### config.mk
export PLATFORM = asap7
export DESIGN_NAME = pll_reset_sequencer
export DESIGN_NICKNAME = d
export VERILOG_FILES = /design/src/rtl/pll_reset_sequencer.sv
export SDC_FILE = /design/constraint.sdc
export NUM_CORES = 1
export LEC_CHECK = 0
export BUFFER_PORTS_ARGS = -buffer_cell BUFx4_ASAP7_75t_R
export CORE_MARGIN = 3
export CORE_UTILIZATION = 58
export CORNER = WC
export DETAILED_ROUTE_END_ITERATION = 8
export PLACE_DENSITY = 0.81
export SETUP_SLACK_MARGIN = 2.0
export SYNTH_ARGS = -nofsm -noshare
export SYNTH_HDL_FRONTEND = slang
export SYNTH_SLANG_ARGS = --single-unit
### constraint.sdc
# times in ps, capacitances in fF
create_clock -name clk_48mhz -period 520 [get_ports clk_48mhz]
set_input_delay 52 -clock clk_48mhz [delete_from_list [all_inputs] [get_ports clk_48mhz]]
set_output_delay 52 -clock clk_48mhz [all_outputs]
set_load 0.5 [all_outputs]
### src/rtl/pll_reset_sequencer.sv
// Staged reset release behind the 48 MHz PLL: system reset drops once lock has been
// stable long enough, USB reset and ready follow a fixed gap later. Lock losses are counted.
module pll_reset_sequencer #(
  parameter int LOCK_STABLE_CYCLES = 4800,
  parameter int STAGE_GAP_CYCLES   = 48,
  parameter int LOSS_CNT_W         = 8
) (
  input  logic                  clk_48mhz,
  input  logic                  rst,
  input  logic                  nlocked,
  output logic                  sys_rst,
  output logic                  usb_rst,
  output logic                  ready,
  output logic [1:0]            state,
  output logic [LOSS_CNT_W-1:0] loss_count
);

  localparam int MAX_CYC = (LOCK_STABLE_CYCLES > STAGE_GAP_CYCLES) ?
                           LOCK_STABLE_CYCLES : STAGE_GAP_CYCLES;
  localparam int CNT_W   = $clog2(MAX_CYC) + 1;
  localparam logic [CNT_W-1:0] STABLE_LAST = CNT_W'(LOCK_STABLE_CYCLES - 1);
  localparam logic [CNT_W-1:0] GAP_LAST    = CNT_W'(STAGE_GAP_CYCLES - 1);

  typedef enum logic [1:0] {
    WAIT_LOCK = 2'd0,
    STABLE    = 2'd1,
    SYS_UP    = 2'd2,
    RUN       = 2'd3
  } state_t;

  logic                  r_s1;
  logic                  r_s2;
  state_t                r_state;
  logic [CNT_W-1:0]      r_cnt;
  logic                  r_sys_rst;
  logic                  r_usb_rst;
  logic                  r_ready;
  logic [LOSS_CNT_W-1:0] r_loss;
  logic                  w_lock_s;

  assign w_lock_s = ~r_s2;

  // Outputs change only on the transitions that alter them, so they stay in step with r_state.
  always_ff @(posedge clk_48mhz) begin
    if (rst) begin
      r_s1      <= 1'b1;
      r_s2      <= 1'b1;
      r_state   <= WAIT_LOCK;
      r_cnt     <= '0;
      r_sys_rst <= 1'b1;
      r_usb_rst <= 1'b1;
      r_ready   <= 1'b0;
      r_loss    <= '0;
    end else begin
      r_s1 <= nlocked;
      r_s2 <= r_s1;
      unique case (r_state)
        WAIT_LOCK: begin
          if (w_lock_s) begin
            r_state <= STABLE;
            r_cnt   <= '0;
          end
        end
        STABLE: begin
          if (!w_lock_s) begin
            r_state <= WAIT_LOCK;
            r_cnt   <= '0;
          end else if (r_cnt == STABLE_LAST) begin
            r_state   <= SYS_UP;
            r_cnt     <= '0;
            r_sys_rst <= 1'b0;
          end else begin
            r_cnt <= r_cnt + CNT_W'(1);
          end
        end
        SYS_UP: begin
          if (!w_lock_s) begin
            r_state   <= WAIT_LOCK;
            r_cnt     <= '0;
            r_sys_rst <= 1'b1;
            if (r_loss != '1) r_loss <= r_loss + LOSS_CNT_W'(1);
          end else if (r_cnt == GAP_LAST) begin
            r_state   <= RUN;
            r_cnt     <= '0;
            r_usb_rst <= 1'b0;
            r_ready   <= 1'b1;
          end else begin
            r_cnt <= r_cnt + CNT_W'(1);
          end
        end
        RUN: begin
          if (!w_lock_s) begin
            r_state   <= WAIT_LOCK;
            r_cnt     <= '0;
            r_sys_rst <= 1'b1;
            r_usb_rst <= 1'b1;
            r_ready   <= 1'b0;
            if (r_loss != '1) r_loss <= r_loss + LOSS_CNT_W'(1);
          end
        end
        default: begin
          r_state <= WAIT_LOCK;
          r_cnt   <= '0;
        end
      endcase
    end
  end

  assign sys_rst    = r_sys_rst;
  assign usb_rst    = r_usb_rst;
  assign ready      = r_ready;
  assign state      = r_state;
  assign loss_count = r_loss;

endmodule

======== After elaboration in Yosys (flattened, before gate mapping) ========
Index checks and enable logic that the tools add are counted.
cells by class
  add/sub/neg operators ................... 2
  equality and inequality tests ........... 15
  reduce and logical (&&, ||, !) cells .... 9
  mux-type cells .......................... 25
operators by type and width
  operator                                                                  number
  14-bit 2-to-1 mux                                                         6
  14-bit one-hot mux with 4 select lines                                    1
  14-bit by 1-bit adder with 14-bit output (second input constant)          1
  14-bit by 13-bit equality test with 1-bit output (second input constant)  1
  14-bit by 6-bit equality test with 1-bit output (second input constant)   1
  2-bit 2-to-1 mux                                                          6
  2-bit inequality test (second input constant)                             6
  4-bit AND reduction                                                       3
  8-bit by 1-bit adder with 8-bit output (second input constant)            1
  1-bit 2-to-1 mux                                                          8
  8-bit inequality test (second input constant)                             1
  2-bit one-hot mux with 4 select lines                                     1
  3-bit inequality test (second input constant)                             2
  1-bit one-hot mux with 2 select lines                                     3
  2-bit equality test (second input constant)                               2
  2-bit nonzero test                                                        2
  3-bit AND reduction                                                       1
  2-bit by 1-bit equality test with 1-bit output (second input constant)    1
  2-bit zero test                                                           1
  2-bit by 1-bit inequality test with 1-bit output (second input constant)  1
  2-bit AND reduction                                                       1
  2-bit OR reduction                                                        1
storage, ports and cells
  bits of input ports ..................... 3
  flip-flop bits (word level) ............. 29
  word-level logic and storage cells ...... 59

======== Longest topological paths before layout ========
Gate-level depths: netlist of run 1.
  depth in word-level cells ............... 4
  mapped depth ............................ 7
  depth with buffers taken out ............ 5

======== Least setup slack after synthesis of run 1 ========
Ideal clock, no wire load.
  path type ............................... register to register
  start point ............................. reg r_cnt[2]
  end point ............................... reg r_cnt[6]
  stages on the path, launching flop included .. 7
  path slack .............................. 37.7 ps
  clock period less this slack ............ 482.3 ps
  arrival ................................. 474.4 ps
  setup time .............................. 7.9 ps
  cell sequence ........................... DFFHQNx1 > OR4x2 > OR3x2 > OR4x1 > AO221x1 > OA211x2 > BUFx6f
between the ends
  cells in the longest elaborated chain, start to end .. 4
  elaborated cells on any way between the ends .. 8
RTL lines
  item                                                                    RTL line  source
  start: declaration                                                      34        logic [CNT_W-1:0] r_cnt;
  start signal: assignment                                                73        r_cnt <= r_cnt + CNT_W'(1);
  start signal: assignment                                                88        r_cnt <= r_cnt + CNT_W'(1);
  14-bit by 1-bit adder with 14-bit output, or another cell as far along  73, 88
  14-bit 2-to-1 mux (on tied branches)                                    82, 68
  14-bit 2-to-1 mux (on tied branches)                                    77, 65
  14-bit one-hot mux with 4 select lines (*)                              57        unique case (r_state)
Mark *: on every way between the ends. The rest lies on a longest branch, timed or not.
A chain may end at the register's enable or synchronous reset.

======== Worst setup path after layout of run 1 ========
  start point ............................. reg r_cnt[2]
  end point ............................... reg r_cnt[13]
Same word-level chain as after synthesis.

==> impl_metrics.yaml, run 1 <==
sta:
  fmax_mhz: 2020
  drv_slew: 0
  setup_viol: 0
  maxSlewHeadroom: 0.646
  worst_pin_slew_ps: 113
  hold_slack_ps: 19.9
  fin_ws_ps: 25.9
  tns_ps: 0
  fin_crit_ps: 494
  clock_skew_ps: 7.22
  hold_viol: 0
  finalCritPeriodShare: 0.950
  grt_setup_unrepaired: "false"
setup_path:
  path_cells: "OR4x2 > OR3x2 > OR4x1 > AO221x1 > BUFx2 > AND3x1"
  critPathMaxStageDelay_ps: 101
  ff2ff_setup_slack_ps: 26
  cp-end-kind: "flip-flop"
  cp.arrival_ps: 567
  r2r_end: "r_cnt[13]"
  r2r_cells: 6
  worstSetupPathType: "reg2reg"
  cp-start-kind: "flip-flop"
  crit_start: "r_cnt[2]"
  crit_buf_inv: 1
  path_delay_family: "simple AND/OR/NAND/NOR gates"
  r2r-start: "r_cnt[2]"
  crit_slowest_cell: "DFFHQNx1"
  cp_max_fo: 9
  required_ps: 593
  path_depth: 6
  endpoint: "r_cnt[13]"
cells_and_area:
  drive_gt1_frac: 0.295
  instances_no_fill: 232
  synthToLayoutAreaGrowth_pct: 14.3
  fin_nets: 192
  diodes: 0
  finalInstanceArea_sq_um: 24.7
  final_util: 0.719
placed_design:
  placed_cell_area_sq_um: 24.0
  placed_cells: 223
  port_buffers: 15
  hpwl_um: 293
  post-place-ws_ps: 31.0
  gp_congestion: 0.494
routing:
  avgViaCountPerCell: 6.51
  vias: 1510
  wl_per_cell_um: 1.60
  drtIter0Drc: 51
  drcViolationCount: 0
  dr.pass1.iters: 2
  drtAntennaViolNets: 0
  routed_wl_um: 371
floorplanning:
  die_w_um: 12.1
  core_sq_um: 34.3
  rows: 21
  die_y_um: 12.1
  initial_core_util: 0.629
  io_pins: 16
  die_area_sq_um: 146
power:
  peakVddDrop_mv: 1.10
  p_leak_nw: 322
  cellPowerDensity_mw_per_mm2: 3480
  power_mw: 0.0857
yosys:
  synth-main-ff-cell: "DFFHQNx1"
  synth_common_cells: "DFFHQNx1 (29), INVx1 (27), AND3x1 (18)"
  avgSynthCellArea_sq_um: 0.128
  synth_cells: 169
  syn_area_sq_um: 21.6
  synth_warnings: 1
  synth_top_area_share: 0.392
  async_flop_share: 0
  yosysMostFrequentCell: "DFFHQNx1"
  ys_ff_latch: 29
  ys_seq_area_frac: 0.392
  synth_area_leaders: "DFFHQNx1 (39%), AND3x1 (7.3%), OR4x1 (5.7%)"
  synth_area_leader_cell: "DFFHQNx1"
  synth.distinct_cells: 28
  synth_fp_nets: 172
clocking:
  cts_tree: "done"
  htree_levels: 2
  ctsLongestPathBuffers: 2
  post-cts-setup-buffers: 0
  clk_latency_ps: 74
  clock-sinks: 29
  clkSlewWorstSetupHoldPaths_ps: 43
  numCtsBuffers: 5
  cts-root-buf: "BUFx2"
flow_run:
  max-cap-violations: 0
grt:
  grt_max_degree: 10
  grt_pass1_vias: 1440
  grt_util_all_layers: 0.0322
  grt_pass1_wl_um: 627
  grt-ovfl-total: 0
outcome:
  status: "finished clean"
worst_hold_path:
  hold_path_class: "in2reg"
power breakdown:
group | internal [mW] | switching, mW | total, mW
Combinational | 0.00130 | 0.00201 | 0.00354
Clock | 0.0124 | 0.0174 | 0.0298
Sequential | 0.0520 | 0.000339 | 0.0524
layout make-up:
class / count / area (sq um)
timing repair buffer: 23 / 2.11
fill: 187 / 9.64
sequential: 29 / 8.46
clock inverter: 1 / 0.0729
tap: 42 / 1.22
multi-input combinational: 103 / 11.1
clock buffer: 7 / 0.554
inverter: 27 / 1.18
how the worst min path moves through the flow:
| stage | startpoint | to | cells after the start | slack (ps) |
|---|---|---|---|---|
| finish | nlocked | r_s1 | 2 | 20 |
| global route | nlocked | r_s1 | 2 | 13 |
| CTS | nlocked | r_s1 | 2 | 18 |
| detailed placement | r_s1 | r_s2 | 1 | 69 |
| global placement | r_s1 | r_s2 | 1 | 68 |
| floorplan | rst | ready | 1 | 43 |
worst register-to-register path, stage by stage (launching register included):
cell and delay, ps:
DFFHQNx1 101, OR4x2 78, OR3x2 72, OR4x1 75
AO221x1 81, BUFx2 57, AND3x1 30
timing repair:
item | 4_1_cts | 5_1_grt
hold buffers | 1 | 0
hold endpoints to repair | 1 | 0
resized for setup | 0 | 0
flip-flops by register name, indices dropped and copies added (netlist names):
name        cells
r_s2            1
sys_rst         1
r_cnt          14
usb_rst         1
ready           1
state           2
r_s1            1
loss_count      8
kinds of logic (layout without fill, tap and decap cells):
| group | after synthesis | after routing | share of synthesized area |
|---|---|---|---|
| buffers and inverters | 37 | 58 | 0.0959 |
| AND/OR/NAND/NOR | 77 | 77 | 0.337 |
| flip-flops | 29 | 29 | 0.392 |
| XOR/XNOR | 2 | 2 | 0.0149 |
| AO/OA/AOI/OAI | 24 | 24 | 0.160 |
per-layer routing:
layer  GRT usage  up-vias  routed length [um]
M7             0        -                   0
M6             0        0                   0
M5       0.00655        0                   5
M4        0.0231       13                  44
M3        0.0588       79                 175
M2        0.0691      800                 147
M1             -      618                   -
layout by cell type (no fill, tap or decap), types with 2 or more instances in the layout:
| cell | netlist | routed |
|---|---|---|
| OR4x1 | 12 | 12 |
| OA21x2 | 2 | 2 |
| BUFx2 | 7 | 14 |
| AO31x2 | 5 | 5 |
| AND4x1 | 3 | 3 |
| NAND2x1 | 13 | 13 |
| AND3x1 | 18 | 18 |
| OR2x2 | 7 | 7 |
| AO21x1 | 3 | 3 |
| BUFx4 | 0 | 15 |
| INVx1 | 27 | 27 |
| OR5x1 | 2 | 2 |
| OR3x1 | 12 | 12 |
| DFFHQNx1 | 29 | 29 |
| OAI21x1 | 6 | 6 |
| NOR2x1 | 3 | 3 |
| AND2x2 | 2 | 2 |
| NOR3x1 | 3 | 3 |
| OA211x2 | 4 | 4 |
Power figures use the tool's default switching activity.
==> inputs of run 2 (changes only) <==
--- a/config.mk
+++ b/config.mk
@@ -7,10 +7,11 @@
 export LEC_CHECK = 0
 export BUFFER_PORTS_ARGS = -buffer_cell BUFx4_ASAP7_75t_R
 export CORE_MARGIN = 3
-export CORE_UTILIZATION = 58
+export CORE_UTILIZATION = 63
 export CORNER = WC
 export DETAILED_ROUTE_END_ITERATION = 8
-export PLACE_DENSITY = 0.81
+export HOLD_SLACK_MARGIN = 8.0
+export PLACE_DENSITY = 0.87
 export SETUP_SLACK_MARGIN = 2.0
 export SYNTH_ARGS = -nofsm -noshare
 export SYNTH_HDL_FRONTEND = slang
==> constraint.sdc (replaced) <==
# times in ps, capacitances in fF
create_clock -name clk_48mhz -period 639 [get_ports clk_48mhz]
set_input_delay 63.9 -clock clk_48mhz [delete_from_list [all_inputs] [get_ports clk_48mhz]]
set_output_delay 63.9 -clock clk_48mhz [all_outputs]
set_load 0.5 [all_outputs]
==> run 2 against run 1 <==
  * Die area down 4.0%
  * First-iteration DRC count up 9.8%
  * Clock skew down 0.37 ps
  * Critical path type unchanged
  * Highest routed layer unchanged
==> impl_metrics.yaml, run 2 (synthesis results as in run 1) <==
placed_design:
  port_buffers: 15
  post-place-ws_ps: 110
  gp_congestion: 0.495
  hpwl_um: 284
floorplanning:
  die_area_sq_um: 140
  die_y_um: 11.9
  initial_core_util: 0.692
  rows: 20
  io_pins: 16
  die_w_um: 11.9
  core_sq_um: 31.2
cells_and_area:
  fin_nets: 184
  largest_register_ff_count: 14
  layout_common_cells: "DFFHQNx1 (29), INVx1 (27), AND3x1 (18)"
  diodes: 0
  drive_gt1_frac: 0.264
  synthToLayoutAreaGrowth_pct: 12.3
  top_register: "r_cnt"
  nFillCells: 161
  mostFrequentLayoutCell: "DFFHQNx1"
setup_path:
  required_ps: 708
  cp_max_fo: 14
  cp.arrival_ps: 608
  ff2ff_setup_slack_ps: 100
  worstSetupPathType: "reg2reg"
  cp-start-kind: "flip-flop"
  cp-end-kind: "flip-flop"
sta:
  fin_crit_ps: 539
  setup_viol: 0
  finalCritPeriodShare: 0.844
  clock_skew_ps: 6.85
  grt_setup_unrepaired: "false"
  fin_ws_ps: 99.7
  tns_ps: 0
  hold_viol: 0
  maxSlewHeadroom: 0.545
  worst_pin_slew_ps: 146
  drv_slew: 0
  fmax_mhz: 1850
clocking:
  cts_tree: "done"
  clk_latency_ps: 73
  cts-root-buf: "BUFx2"
  post-cts-setup-buffers: 0
  numCtsBuffers: 5
  ctsLongestPathBuffers: 2
  holdBufCountCts: 0
  cts_resized: 0
  clkSlewWorstSetupHoldPaths_ps: 43
  htree_levels: 2
  clock-sinks: 29
flow_run:
  max-cap-violations: 0
grt:
  grt_pass1_vias: 1444
  grt-ovfl-total: 0
  grt_pass1_wl_um: 616
  grt_max_degree: 15
  grt_util_all_layers: 0.0331
outcome:
  status: "finished clean"
routing:
  drtAntennaViolNets: 0
  avgViaCountPerCell: 6.71
  dr.pass1.iters: 3
  wl_per_cell_um: 1.65
  routed_wl_um: 367
  drcViolationCount: 0
  drtIter0Drc: 56
  vias: 1489
power:
  peakVddDrop_mv: 2.60
  p_leak_nw: 316
  cellPowerDensity_mw_per_mm2: 3180
worst_hold_path:
  hold_path_class: "in2reg"
-- run 2: changes by cell type in the layout (fill, tap and decap cells not counted), sizes merged --
cell / delta
BUF: -7
INV: -1
-- run 2: per-stage QoR --
| stage | hold WS [ps] | power [mW] | cell area, sq um | std cells | util |
|---|---|---|---|---|---|
| 3_5_place_dp | 70.9 | 0.0470 | 23.4 | 214 | 0.750 |
| 5_1_grt | 11.9 | 0.0786 | 24.2 | 222 | 0.777 |
| 6_report | 14.2 | 0.0770 | 24.2 | 222 | 0.777 |
| 2_1_floorplan | 55.2 | 0.0466 | 21.6 | 169 | - |
| 3_3_place_gp | 69.1 | 0.0470 | 23.4 | 214 | 0.750 |
| 4_1_cts | 12.4 | 0.0772 | 24.2 | 222 | 0.777 |
-- run 2: worst paths after layout --
kind / start / end / depth (start not counted)
worst min-delay path: rst / ready / 2
worst max register to register: r_cnt[2] / r_cnt[6] / 5
worst min register to register: r_s1 / r_s2 / 1
worst max-delay path: r_cnt[2] / r_cnt[6] / 5
-- run 2: per-layer routing --
layer / track usage / routed length [um] / vias up
M1: - / - / 602
M5: 0.00879 / 6 / 0
M7: 0 / 0 / -
M3: 0.0703 / 194 / 73
M6: 0 / 0 / 0
M2: 0.0687 / 141 / 800
M4: 0.0118 / 24 / 14
-- run 2: critical path, stage by stage, from the launching register on --
cell and delay [ps]:
DFFHQNx1 101, OR4x2 94, OR3x2 76, OR4x1 76, AO221x1 99, OA211x2 89
-- run 2: final cells by class --
| class | count | area (sq um) | share of cell area |
|---|---|---|---|
| Clock buffer | 8 | 0.846 | 0.0349 |
| Inverter | 27 | 1.18 | 0.0487 |
| Multi-Input combinational cell | 103 | 11.1 | 0.456 |
| Sequential cell | 29 | 8.46 | 0.349 |
| Tap cell | 40 | 1.17 | 0.0481 |
| Timing Repair Buffer | 15 | 1.53 | 0.0632 |
-- run 2: power breakdown --
group | internal, mW | switching [mW]
sequential | 0.0423 | 0.000425
combinational | 0.000809 | 0.00141
clock | 0.0176 | 0.0141
total | 0.0607 | 0.0160
